## config.mk

```make
export PLATFORM = ihp-sg13g2
export DESIGN_NAME = spike_encoder_flat
export DESIGN_NICKNAME = d
export VERILOG_FILES = /design/src/rtl/spike_encoder_if.sv /design/src/rtl/spike_encoder.sv /design/src/flat_wrapper.sv
export SDC_FILE = /design/constraint.sdc
export NUM_CORES = 2
export LEC_CHECK = 0
export BUFFER_PORTS_ARGS = -buffer_cell sg13g2_buf_2
export CAP_MARGIN = 40
export CORE_ASPECT_RATIO = 1.5
export CORE_MARGIN = 24
export CORE_UTILIZATION = 55
export CTS_CLUSTER_DIAMETER = 100
export DETAILED_ROUTE_END_ITERATION = 10
export PLACE_DENSITY = 0.74
export SLEW_MARGIN = 5
export SYNTH_ARGS = -nofsm -noshare
export SYNTH_HDL_FRONTEND = slang
export SYNTH_SLANG_ARGS = --single-unit
export TNS_END_PERCENT = 20
```

## constraint.sdc

```tcl
create_clock -name CLK -period 3.2 [get_ports CLK]
set_clock_uncertainty 0.15 [all_clocks]
set_input_delay 0.16 -clock CLK [delete_from_list [all_inputs] [get_ports CLK]]
set_output_delay 0.16 -clock CLK [all_outputs]
set_load 0.02 [all_outputs]
```

## src/rtl/spike_encoder_if.sv

```systemverilog
`default_nettype none
// ============================================================================
// Module   : spike_encoder_if
// Brief    : Pixel-load and AER-output signal bundle of the spike encoder.
// Revision : 1.0 - initial release
// ============================================================================
interface spike_encoder_if #(
    parameter int M = 8,
    parameter int P = 8
);
    logic         NEW_IMAGE;
    logic [P-1:0] PIXEL_DATA;
    logic         PIXEL_VALID;
    logic         PIXEL_READY;
    logic         INFERENCE_RDY;
    logic [M-1:0] AERIN_ADDR;
    logic         AERIN_REQ;
    logic         AERIN_ACK;
    logic [M:0]   EVENT_COUNT;
    logic         ENCODER_DONE;

    modport master (
        input  NEW_IMAGE, PIXEL_DATA, PIXEL_VALID, INFERENCE_RDY, AERIN_ACK,
        output PIXEL_READY, AERIN_ADDR, AERIN_REQ, EVENT_COUNT, ENCODER_DONE
    );

    modport slave (
        output NEW_IMAGE, PIXEL_DATA, PIXEL_VALID, INFERENCE_RDY, AERIN_ACK,
        input  PIXEL_READY, AERIN_ADDR, AERIN_REQ, EVENT_COUNT, ENCODER_DONE
    );
endinterface
`default_nettype wire

```

## src/rtl/spike_encoder.sv

```systemverilog
`default_nettype none
// ============================================================================
// Module   : spike_encoder
// Brief    : Buffers one image and emits it as a rank-order AER spike train.
// Revision : 1.0 - initial release
// ============================================================================
module spike_encoder #(
    parameter int N = 256,
    parameter int M = 8,
    parameter int P = 8
) (
    input  logic             CLK,
    input  logic             RST,
    spike_encoder_if.master  bus
);

    localparam logic [2:0] S_IDLE    = 3'd0;
    localparam logic [2:0] S_LOAD    = 3'd1;
    localparam logic [2:0] S_SCAN    = 3'd2;
    localparam logic [2:0] S_REQ     = 3'd3;
    localparam logic [2:0] S_RELEASE = 3'd4;
    localparam logic [2:0] S_DONE    = 3'd5;

    localparam logic [M-1:0] LAST_IDX = M'(N - 1);

    logic [2:0]   state_q,   state_d;
    logic [M-1:0] idx_q,     idx_d;
    logic [P-1:0] level_q,   level_d;
    logic [M-1:0] wr_idx_q,  wr_idx_d;
    logic [P-1:0] max_val_q, max_val_d;
    logic [M-1:0] addr_q,    addr_d;
    logic [M:0]   count_q,   count_d;
    logic         ack_meta_q;
    logic         ack_sync_q;

    logic [P-1:0] pix_q [N];

    logic         w_accept;
    logic         w_new;
    logic [P-1:0] w_max;
    logic         w_last_pos;
    logic [M-1:0] w_adv_idx;
    logic [P-1:0] w_adv_level;

    assign w_accept    = (state_q == S_LOAD) && bus.PIXEL_VALID;
    assign w_new       = bus.NEW_IMAGE && ((state_q == S_IDLE) || (state_q == S_DONE));
    assign w_max       = (bus.PIXEL_DATA > max_val_q) ? bus.PIXEL_DATA : max_val_q;
    assign w_last_pos  = (idx_q == LAST_IDX) && (level_q == P'(1));
    assign w_adv_idx   = (idx_q == LAST_IDX) ? '0 : idx_q + 1'b1;
    assign w_adv_level = (idx_q == LAST_IDX) ? level_q - 1'b1 : level_q;

    // State and datapath registers; the synchroniser is the only consumer of AERIN_ACK.
    always_ff @(posedge CLK) begin
        if (RST) begin
            state_q    <= S_IDLE;
            idx_q      <= '0;
            level_q    <= '0;
            wr_idx_q   <= '0;
            max_val_q  <= '0;
            addr_q     <= '0;
            count_q    <= '0;
            ack_meta_q <= 1'b0;
            ack_sync_q <= 1'b0;
        end else begin
            state_q    <= state_d;
            idx_q      <= idx_d;
            level_q    <= level_d;
            wr_idx_q   <= wr_idx_d;
            max_val_q  <= max_val_d;
            addr_q     <= addr_d;
            count_q    <= count_d;
            ack_meta_q <= bus.AERIN_ACK;
            ack_sync_q <= ack_meta_q;
        end
    end

    // Pixel buffer is never cleared; every LOAD overwrites all N entries.
    always_ff @(posedge CLK) begin
        if (!RST && w_accept) begin
            pix_q[wr_idx_q] <= bus.PIXEL_DATA;
        end
    end

    always_comb begin
        state_d   = state_q;
        idx_d     = idx_q;
        level_d   = level_q;
        wr_idx_d  = wr_idx_q;
        max_val_d = max_val_q;
        addr_d    = addr_q;
        count_d   = count_q;

        case (state_q)
            S_IDLE, S_DONE: begin
                if (w_new) begin
                    state_d   = S_LOAD;
                    wr_idx_d  = '0;
                    max_val_d = '0;
                    count_d   = '0;
                end
            end
            S_LOAD: begin
                if (w_accept) begin
                    wr_idx_d  = wr_idx_q + 1'b1;
                    max_val_d = w_max;
                    if (wr_idx_q == LAST_IDX) begin
                        if (w_max == '0) begin
                            state_d = S_DONE;
                        end else begin
                            level_d = w_max;
                            idx_d   = '0;
                            state_d = S_SCAN;
                        end
                    end
                end
            end
            S_SCAN: begin
                if (bus.INFERENCE_RDY) begin
                    state_d = S_DONE;
                end else if (pix_q[idx_q] == level_q) begin
                    addr_d  = idx_q;
                    state_d = S_REQ;
                end else if (w_last_pos) begin
                    state_d = S_DONE;
                end else begin
                    idx_d   = w_adv_idx;
                    level_d = w_adv_level;
                end
            end
            S_REQ: begin
                if (ack_sync_q) begin
                    state_d = S_RELEASE;
                end
            end
            S_RELEASE: begin
                // Stop requests are only honoured once the handshake has fully closed.
                if (!ack_sync_q) begin
                    count_d = count_q + 1'b1;
                    if (bus.INFERENCE_RDY || w_last_pos) begin
                        state_d = S_DONE;
                    end else begin
                        idx_d   = w_adv_idx;
                        level_d = w_adv_level;
                        state_d = S_SCAN;
                    end
                end
            end
            default: begin
                state_d = S_IDLE;
            end
        endcase
    end

    always_comb begin
        bus.PIXEL_READY  = (state_q == S_LOAD);
        bus.AERIN_REQ    = (state_q == S_REQ);
        bus.ENCODER_DONE = (state_q == S_DONE);
        bus.AERIN_ADDR   = addr_q;
        bus.EVENT_COUNT  = count_q;
    end

endmodule
`default_nettype wire

```

## src/flat_wrapper.sv

```systemverilog
// flat-port wrapper written by rule: the top's interface ports become plain ports
module spike_encoder_flat 
#(
    parameter int N = 256,
    parameter int M = 8,
    parameter int P = 8
)
  (CLK, RST, bus_NEW_IMAGE, bus_PIXEL_DATA, bus_PIXEL_VALID, bus_INFERENCE_RDY, bus_AERIN_ACK, bus_PIXEL_READY, bus_AERIN_ADDR, bus_AERIN_REQ, bus_EVENT_COUNT, bus_ENCODER_DONE);
  spike_encoder_if #(.M(M), .P(P)) bus_i ();
  input  logic CLK;
  input  logic RST;
  input wire logic [$bits(bus_i.NEW_IMAGE)-1:0] bus_NEW_IMAGE;
  input wire logic [$bits(bus_i.PIXEL_DATA)-1:0] bus_PIXEL_DATA;
  input wire logic [$bits(bus_i.PIXEL_VALID)-1:0] bus_PIXEL_VALID;
  input wire logic [$bits(bus_i.INFERENCE_RDY)-1:0] bus_INFERENCE_RDY;
  input wire logic [$bits(bus_i.AERIN_ACK)-1:0] bus_AERIN_ACK;
  output wire logic [$bits(bus_i.PIXEL_READY)-1:0] bus_PIXEL_READY;
  output wire logic [$bits(bus_i.AERIN_ADDR)-1:0] bus_AERIN_ADDR;
  output wire logic [$bits(bus_i.AERIN_REQ)-1:0] bus_AERIN_REQ;
  output wire logic [$bits(bus_i.EVENT_COUNT)-1:0] bus_EVENT_COUNT;
  output wire logic [$bits(bus_i.ENCODER_DONE)-1:0] bus_ENCODER_DONE;
  assign bus_i.NEW_IMAGE = bus_NEW_IMAGE;
  assign bus_i.PIXEL_DATA = bus_PIXEL_DATA;
  assign bus_i.PIXEL_VALID = bus_PIXEL_VALID;
  assign bus_i.INFERENCE_RDY = bus_INFERENCE_RDY;
  assign bus_i.AERIN_ACK = bus_AERIN_ACK;
  assign bus_PIXEL_READY = bus_i.PIXEL_READY;
  assign bus_AERIN_ADDR = bus_i.AERIN_ADDR;
  assign bus_AERIN_REQ = bus_i.AERIN_REQ;
  assign bus_EVENT_COUNT = bus_i.EVENT_COUNT;
  assign bus_ENCODER_DONE = bus_i.ENCODER_DONE;
  spike_encoder #(.N(N), .M(M), .P(P)) u_core (.CLK(CLK), .RST(RST), .bus(bus_i));
endmodule
```

## ihp-sg13g2_excerpts/config.mk

```make
# From ihp-sg13g2/config.mk (excerpt)
# A value set with ?= is a default, which the design's own settings replace.
export DONT_USE_CELLS += \
sg13g2_lgcp_1 \
sg13g2_sighold \
sg13g2_slgcp_1 \
sg13g2_dfrbp_2
export CORE_MARGIN ?= 17.5
export PLACE_DENSITY ?= 0.65
export MIN_ROUTING_LAYER    ?= Metal2
export MAX_ROUTING_LAYER    ?= Metal5
```

## ihp-sg13g2_excerpts/tech.lef

```lef
# From ihp-sg13g2/lef/sg13g2_tech.lef (excerpt)
LAYER Metal1
  TYPE ROUTING ;
  DIRECTION HORIZONTAL ;
  PITCH 0.42 ;
  WIDTH 0.16 ;
END Metal1
LAYER Metal2
  TYPE ROUTING ;
  DIRECTION VERTICAL ;
  PITCH 0.48 ;
  WIDTH 0.20 ;
END Metal2
LAYER Metal3
  TYPE ROUTING ;
  DIRECTION HORIZONTAL ;
  PITCH 0.42 ;
  WIDTH 0.20 ;
END Metal3
LAYER Metal4
  TYPE ROUTING ;
  DIRECTION VERTICAL ;
  PITCH 0.48 ;
  WIDTH 0.20 ;
END Metal4
LAYER Metal5
  TYPE ROUTING ;
  DIRECTION HORIZONTAL ;
  PITCH 0.42 ;
  WIDTH 0.20 ;
END Metal5
# From ihp-sg13g2/lef/sg13g2_stdcell.lef (excerpt)
SITE CoreSite
  CLASS CORE ;
  SIZE 0.48 BY 3.78 ;
END CoreSite
```

## ihp-sg13g2_excerpts/setRC.tcl

```tcl
# From ihp-sg13g2/setRC.tcl (excerpt)
# Resistance in kohm and capacitance in pF, per um of wire. Final timing uses extracted values instead.
set_layer_rc -layer Metal2 -resistance 2.53519E-03 -capacitance 1.69121E-04
set_layer_rc -layer Metal3 -resistance 1.54329E-03 -capacitance 1.82832E-04
set_layer_rc -layer Metal4 -resistance 6.31424E-04 -capacitance 1.66454E-04
set_layer_rc -layer Metal5 -resistance 6.84051E-04 -capacitance 8.57431E-05
set_wire_rc -signal -resistance 2.07259E-03 -capacitance 1.73072E-04
set_wire_rc -clock -resistance 2.48603E-03 -capacitance 1.44812E-04
```

## ihp-sg13g2_excerpts/cells.lib

```liberty
/* Excerpt of the cell library that the flow read, with its values unchanged. Cells: for some kinds
   of gate, the type with the most instances after synthesis. Some cells of the worst setup path
   after layout are included. Delay tables are given for some arcs of that path. Other cells,
   attributes and tables are omitted. */
/* ihp-sg13g2/lib/sg13g2_stdcell_typ_1p20V_25C.lib */
library (sg13g2_stdcell_typ_1p20V_25C) {
  delay_model : table_lookup;
  capacitive_load_unit (1,pf);
  leakage_power_unit : "1pW";
  time_unit : "1ns";
  voltage_unit : "1V";
  nom_temperature : 25;
  nom_voltage : 1.2;
  operating_conditions (sg13g2_stdcell_typ_1p20V_25C) {
    process : 1;
    temperature : 25;
    voltage : 1.2;
  }
  lu_table_template (TIMING_DELAY_7x7ds1) {
    variable_1 : input_net_transition;
    variable_2 : total_output_net_capacitance;
  }
  cell (sg13g2_buf_1) {
    area : 7.2576;
    cell_leakage_power : 110.317;
    pin (X) {
      direction : "output";
      function : "A";
    }
    pin (A) {
      direction : "input";
      capacitance : 0.00226339;
      rise_capacitance : 0.00229273;
      fall_capacitance : 0.00223405;
    }
  }
  cell (sg13g2_dfrbpq_1) {
    area : 48.9888;
    cell_leakage_power : 510.516;
    pin (Q) {
      direction : "output";
      function : "IQ";
    }
    pin (CLK) {
      direction : "input";
      capacitance : 0.00276968;
      rise_capacitance : 0.00296935;
      fall_capacitance : 0.00253673;
    }
    pin (D) {
      direction : "input";
      capacitance : 0.00141962;
      rise_capacitance : 0.00140953;
      fall_capacitance : 0.00142972;
    }
    pin (RESET_B) {
      direction : "input";
      capacitance : 0.00508666;
      rise_capacitance : 0.00509659;
      fall_capacitance : 0.00507838;
    }
    ff (IQ,IQN) {
      clear : "RESET_B'";
      clocked_on : "CLK";
      next_state : "D";
    }
  }
  cell (sg13g2_mux2_1) {
    area : 18.144;
    cell_leakage_power : 246.339;
    pin (X) {
      direction : "output";
      function : "(!S*A0)+(S*A1)";
    }
    pin (A0) {
      direction : "input";
      capacitance : 0.00278055;
      rise_capacitance : 0.00282301;
      fall_capacitance : 0.00273808;
    }
    pin (A1) {
      direction : "input";
      capacitance : 0.00288461;
      rise_capacitance : 0.0029269;
      fall_capacitance : 0.00284232;
    }
    pin (S) {
      direction : "input";
      capacitance : 0.00505031;
      rise_capacitance : 0.00509659;
      fall_capacitance : 0.00500403;
    }
  }
  cell (sg13g2_nor3_2) {
    area : 16.3296;
    pin (Y) {
      direction : "output";
      function : "!(A+B+C)";
      timing () {
        related_pin : "A";
        timing_sense : negative_unate;
        timing_type : combinational;
        cell_fall (TIMING_DELAY_7x7ds1) {
          index_1 ("0.0186, 0.0966, 0.174, 0.3294, 0.6408, 1.263, 2.5074");
          index_2 ("0.001, 0.0468, 0.078, 0.1296, 0.216, 0.36, 0.6");
          values ( \
            "0.0262725, 0.0810748, 0.116136, 0.173623, 0.269644, 0.42869, 0.693746", \
            "0.0566135, 0.128272, 0.165481, 0.22373, 0.319471, 0.478643, 0.74375", \
            "0.0743555, 0.164919, 0.207855, 0.270521, 0.368586, 0.527861, 0.792652", \
            "0.0987933, 0.220839, 0.274707, 0.350323, 0.459083, 0.62431, 0.890151", \
            "0.131998, 0.302776, 0.376038, 0.474456, 0.609862, 0.800712, 1.08347", \
            "0.173993, 0.417637, 0.521407, 0.656807, 0.839378, 1.0822, 1.41932", \
            "0.224347, 0.56549, 0.717142, 0.913593, 1.16654, 1.502, 1.94158" \
          );
        }
      }
    }
    pin (A) {
      direction : "input";
      capacitance : 0.00575969;
      rise_capacitance : 0.00569391;
      fall_capacitance : 0.00582547;
    }
    pin (B) {
      direction : "input";
      capacitance : 0.0057518;
      rise_capacitance : 0.00575015;
      fall_capacitance : 0.00575344;
    }
    pin (C) {
      direction : "input";
      capacitance : 0.00557185;
      rise_capacitance : 0.00574315;
      fall_capacitance : 0.00540054;
    }
  }
  cell (sg13g2_xnor2_1) {
    area : 14.5152;
    pin (Y) {
      direction : "output";
      function : "!(A^B)";
      timing () {
        related_pin : "B";
        timing_sense : non_unate;
        timing_type : combinational;
        cell_fall (TIMING_DELAY_7x7ds1) {
          index_1 ("0.0186, 0.0966, 0.174, 0.3294, 0.6408, 1.263, 2.5074");
          index_2 ("0.001, 0.0234, 0.039, 0.0648, 0.108, 0.18, 0.3");
          values ( \
            "0.0417193, 0.137047, 0.201079, 0.306714, 0.483506, 0.778165, 1.26886", \
            "0.0675306, 0.173567, 0.238452, 0.344595, 0.521668, 0.816716, 1.30723", \
            "0.0833229, 0.204682, 0.272579, 0.380088, 0.557519, 0.852631, 1.3439", \
            "0.103702, 0.256029, 0.332223, 0.44697, 0.62826, 0.924057, 1.41522", \
            "0.127592, 0.335639, 0.429565, 0.561897, 0.759877, 1.06631, 1.56026", \
            "0.154377, 0.452272, 0.576103, 0.743953, 0.978479, 1.3217, 1.84264", \
            "0.190643, 0.607598, 0.784516, 1.01205, 1.31491, 1.73413, 2.3301" \
          );
        }
      }
    }
    pin (A) {
      direction : "input";
      capacitance : 0.00562179;
      rise_capacitance : 0.00565498;
      fall_capacitance : 0.0055886;
    }
    pin (B) {
      direction : "input";
      capacitance : 0.00508831;
      rise_capacitance : 0.00510961;
      fall_capacitance : 0.00506701;
    }
  }
}
```

# Use of the excerpt's cells after synthesis
[synth_cell_usage]
columns = ["cell", "n", "area_um2"]
rows = [
  ["mux2_1", 2117, 38410.8],
  ["dfrbpq_1", 2110, 103366.4],
  ["buf_1", 412, 2990.1],
  ["xnor2_1", 10, 145.2],
  ["nor3_2", 1, 16.3],
  ["other types (33)", 2547, 39352.3],
  ["all cells", 7197, 184281.1],
]

# Slew, load and delay along the final worst setup path
# With extracted wires. A load is pins plus wire; the timer also models wire resistance, so a delay can differ from the table's value at that load.
[layout_launch]
kind = "register to register"
launch_clock_arrival_ns = 0.4496
[layout_arcs]
columns = ["cell", "arc", "edges", "input_wire_delay_ns", "in_slew_ns", "fanout", "load_pF", "arc_delay_ns"]
rows = [
  ["dfrbpq_2", "CLK -> Q", "rise -> rise", 0.0000, 0.0251, 2, 0.0300, 0.2158],
  ["buf_16", "A -> X", "rise -> rise", 0.0003, 0.0717, 7, 0.2080, 0.1147],
  ["buf_8", "A -> X", "rise -> rise", 0.0060, 0.0672, 5, 0.0648, 0.1036],
  ["buf_4", "A -> X", "rise -> rise", 0.0011, 0.0456, 6, 0.0657, 0.1375],
  ["buf_4", "A -> X", "rise -> rise", 0.0011, 0.0805, 8, 0.0986, 0.1828],
  ["mux4_1", "S0 -> X", "rise -> fall", 0.0009, 0.1094, 1, 0.0067, 0.2591],
  ["a22oi_1", "B1 -> Y", "fall -> rise", 0.0001, 0.0500, 1, 0.0072, 0.1062],
  ["nand4_1", "C -> Y", "rise -> fall", 0.0001, 0.0998, 1, 0.0227, 0.2821],
  ["o21ai_1", "B1 -> Y", "fall -> rise", 0.0008, 0.2794, 1, 0.0206, 0.2039],
  ["nor3_2", "A -> Y", "rise -> fall", 0.0005, 0.2435, 1, 0.0195, 0.1274],
  ["a221oi_1", "A2 -> Y", "fall -> rise", 0.0007, 0.1113, 1, 0.0181, 0.3068],
  ["xnor2_1", "B -> Y", "rise -> fall", 0.0004, 0.2850, 1, 0.0058, 0.1285],
  ["a221oi_1", "C1 -> Y", "fall -> rise", 0.0001, 0.0722, 1, 0.0174, 0.2047],
  ["buf_2", "A -> X", "rise -> rise", 0.0004, 0.2741, 4, 0.0233, 0.1768],
  ["buf_1", "A -> X", "rise -> rise", 0.0004, 0.0643, 1, 0.0091, 0.0931],
  ["and4_2", "B -> X", "rise -> rise", 0.0002, 0.0468, 3, 0.0339, 0.2382],
  ["buf_8", "A -> X", "rise -> rise", 0.0002, 0.1050, 7, 0.0361, 0.1103],
  ["a221oi_1", "B1 -> Y", "rise -> fall", 0.0003, 0.0340, 1, 0.0078, 0.0813],
  ["a21oi_2", "A1 -> Y", "fall -> rise", 0.0001, 0.1054, 2, 0.0210, 0.1320],
]
[layout_path_end]
arrival_time_ns = 3.6683
required_ns = 3.3625
path_slack_ns = -0.3058

==> results by group <==
Timing
  • Worst-Margin Slew: 722.8 ps
  • Final worst path period need: 3506 ps
  • Fmax: 285.2 MHz
  • Final setup viols: 35
  • Slack of the critical path: -305.8 ps
  • Final Hold Viols: 0
  • Crit share post-route: 1.096
  • Setup total negative slack: -8613 ps
  • RSZ-0062 raised after global routing: true
  • Max Slew Vio Count: 0
  • Relative slew slack: 0.7117
  • Pins over their fanout limit: 1

Global routing
  • GR Overflow Total: 0
  • Largest net degree at the start of global routing: 17
  • Number of global-route vias before repair: 69010
  • GRT Util Overall: 0.1394
  • First-pass GRT wire length: 616.8 mm
  • Initial antenna violation count: 5

Worst hold path
  • Hold depth: 1
  • Hold/Removal Path Class: reg -> reg

Yosys
  • Top FF cell, synth: dfrbpq_1
  • Post-Syn Area: 184300 um2
  • Number of library cell types mapped by synthesis: 38
  • Synthesis-stage register bit count: 2110
  • Register area share after synthesis: 0.5609
  • Synthesized area per cell: 25.61 um2
  • Synth Instances: 7197
  • Ys Warns: 1

Cells and area
  • Final-layout fill cell count: 14070
  • Synth-to-Final Area Change: 19.60%
  • ANT cells: 0
  • Layout Nets: 10160
  • Most common cell after layout, fill and taps aside: mux2_1
  • Most frequent cells in the layout: 2113 x mux2_1, 2110 x tiehi, 2105 x dfrbpq_1
  • Finished Core Util: 0.6637
  • Share of cells above drive strength 1: 0.08707
  • Final Cell Area: 220400 um2

Setup path
  • CP dominant cell by count: a221oi_1
  • Worst path slowest cell: a221oi_1
  • CP Launch Type: register
  • Max incr delay on CP: 310 ps
  • Critical Path End Type: register
  • Kind of critical path: reg -> reg
  • Cell-by-cell trace of the critical path: buf_16 -> buf_8 -> buf_4 -> buf_4 -> mux4_1 -> a22oi_1 -> nand4_1 -> o21ai_1 -> nor3_2 -> a221oi_1 -> xnor2_1 -> a221oi_1 -> buf_2 -> buf_1 -> and4_2 -> buf_8 -> a221oi_1 -> a21oi_2
  • CP arrival: 3670 ps
  • R2r worst-path depth: 18
  • Max FO, Critical Path: 8
  • CP required: 3360 ps

Floorplanning
  • IO Pins: 34
  • Chip height: 756.9 um
  • Die area: 394100 um2
  • Starting density of the core: 0.5549
  • Rows: 186
  • Tap cell count: 0
  • Core ar.: 332100 um2
  • Die W: 520.6 um

Placed design
  • Placed cell area: 201700 um2
  • Gpl congestion: 0.5710
  • Buffers on Ports: 33
  • DPL Wire Length: 336.8 mm

Routing
  • Drt initial violations: 5732
  • Drc violations: 0
  • Vias per cell: 6.700
  • Routed WL: 439.7 mm
  • Vias post-DR: 68180
  • Routed length per instance: 43.21 um
  • Pre-antenna DRT Iters: 5
  • Antenna-violating nets left: 0

Power and ir drop
  • Peak supply drop: 7.474 mV
  • Power per Cell Area: 295.6 nW/um2
  • Tot Pwr: 65.15 mW
  • Leakage power: 8634 nW

Clock network
  • CTS tree: built
  • Sink Count: 2110
  • Max Root-Sink Buffers: 4
  • Clock transition at the registers of the reported paths: 30 ps
  • Number of CTS-inserted buffers: 346
  • Insertion delay to the later sink of the worst-skew pair: 480 ps
  • Htree depth: 6
  • Clk Tree Root Cell: buf_16

Outcome
  • Status: complete, but fails checks
  • Failing checks: max-fanout violations, negative setup slack

Job
  • Max-Cap Viols: 0
==> per-stage QoR <==
stage | hold WS, ps | cells | setup slack [ps]
after floorplan | 96.36 | 9306 | 810.7
after global placement | 106.8 | 9745 | -511.5
after detailed placement | 117.2 | 9746 | -616.3
after CTS | 2.617 | 10160 | -152.1
after global routing | 17.91 | 10180 | -333.0
final | 120.2 | 10180 | -305.8
==> cells in the mapped netlist (46+ instances only) <==
library cell	count	area [um2]
buf_2	274	2486
nor2_1	357	2591
dfrbpq_1	2110	103400
nor4_1	57	620.5
a22oi_1	102	1107
nand2_1	244	1771
buf_4	91	1321
o21ai_1	190	1724
a221oi_1	55	798.3
a21oi_1	86	780.2
mux4_1	467	17790
buf_1	412	2990
nor3_1	78	707.6
nor2b_1	47	426.4
nand4_1	46	500.8
nand3_1	82	743.9
mux2_1	2117	38410
nand2b_1	100	907.2
buf_8	85	2005
==> layer usage <==
metal,up-vias,GRT usage,wire [um]
Metal1,32050,-,-
Metal2,33240,0.3500,226000
Metal3,2785,0.2032,178000
Metal4,105,0.01946,34670
Metal5,-,0.0004349,1077
==> worst paths after layout <==
kind,from,to,slack (ps)
max,register,u_core.idx_q[4]$_SDFFE_PP0P_,-310
max reg2reg,register,u_core.idx_q[4]$_SDFFE_PP0P_,-310
min,u_core.ack_meta_q$_SDFF_PP0_,u_core.ack_sync_q$_SDFF_PP0_,120
min reg2reg,u_core.ack_meta_q$_SDFF_PP0_,u_core.ack_sync_q$_SDFF_PP0_,120
==> cell families (layout without fill, tap and decap cells) <==
logic type      Yosys count  after routing  share of synthesized area
other cells               1           2110                 0.00003938
xor+xnor                 16             16                   0.001260
flops                  2110           2110                     0.5609
compound gates          444            444                    0.02468
mux                    2584           2584                     0.3050
simple gates           1108           1108                    0.05081
buf+inv                 934           1804                    0.05729
==> cell type report <==
type | instances | area (um2) | area share
sequential | 2110 | 103400 | 0.4690
multi-input combinational | 4152 | 70550 | 0.3201
clock buffer | 375 | 17010 | 0.07718
tie | 2110 | 15310 | 0.06948
timing repair buffer | 1391 | 13930 | 0.06318
inverter | 38 | 217.7 | 0.0009879
==> report_power, final <==
part | internal, mW | switching, mW
clock network | 17.0 | 8.41
registers | 36.0 | 0.115
logic | 1.46 | 2.15
==> flip-flops by register name, summed over array words and instances, names as in the netlist, named ones only <==
signal	cells
u_core.bus.EVENT_COUNT	9
u_core.idx_q	8
u_core.ack_sync_q	1
u_core.bus.AERIN_ADDR	8
u_core.ack_meta_q	1
u_core.max_val_q	8
u_core.state_q	3
u_core.wr_idx_q	8
u_core.level_q	8
u_core.pix_q	2048
==> repair_timing <==
item | 4_1_cts | 5_1_grt
hold buffers | 15 | 0
hold endpoints to repair | 115 | 0
endpoints found under the setup margin | 35 | 35
setup buffers | 25 | 19
pin swaps | 55 | 33
gates resized for setup | 125 | 33
==> critical path: cells and delay by family, from the launching register on <==
| family | cells | cell delay (ps) |
|---|---|---|
| AND/OR/NAND/NOR | 3 | 650 |
| multiplexers | 1 | 260 |
| buffers and inverters | 7 | 910 |
| AO/OA/AOI/OAI | 6 | 1030 |
| XOR/XNOR | 1 | 130 |
| flip-flops | 1 | 220 |
Note: power is estimated with default switching activity, not from simulation.
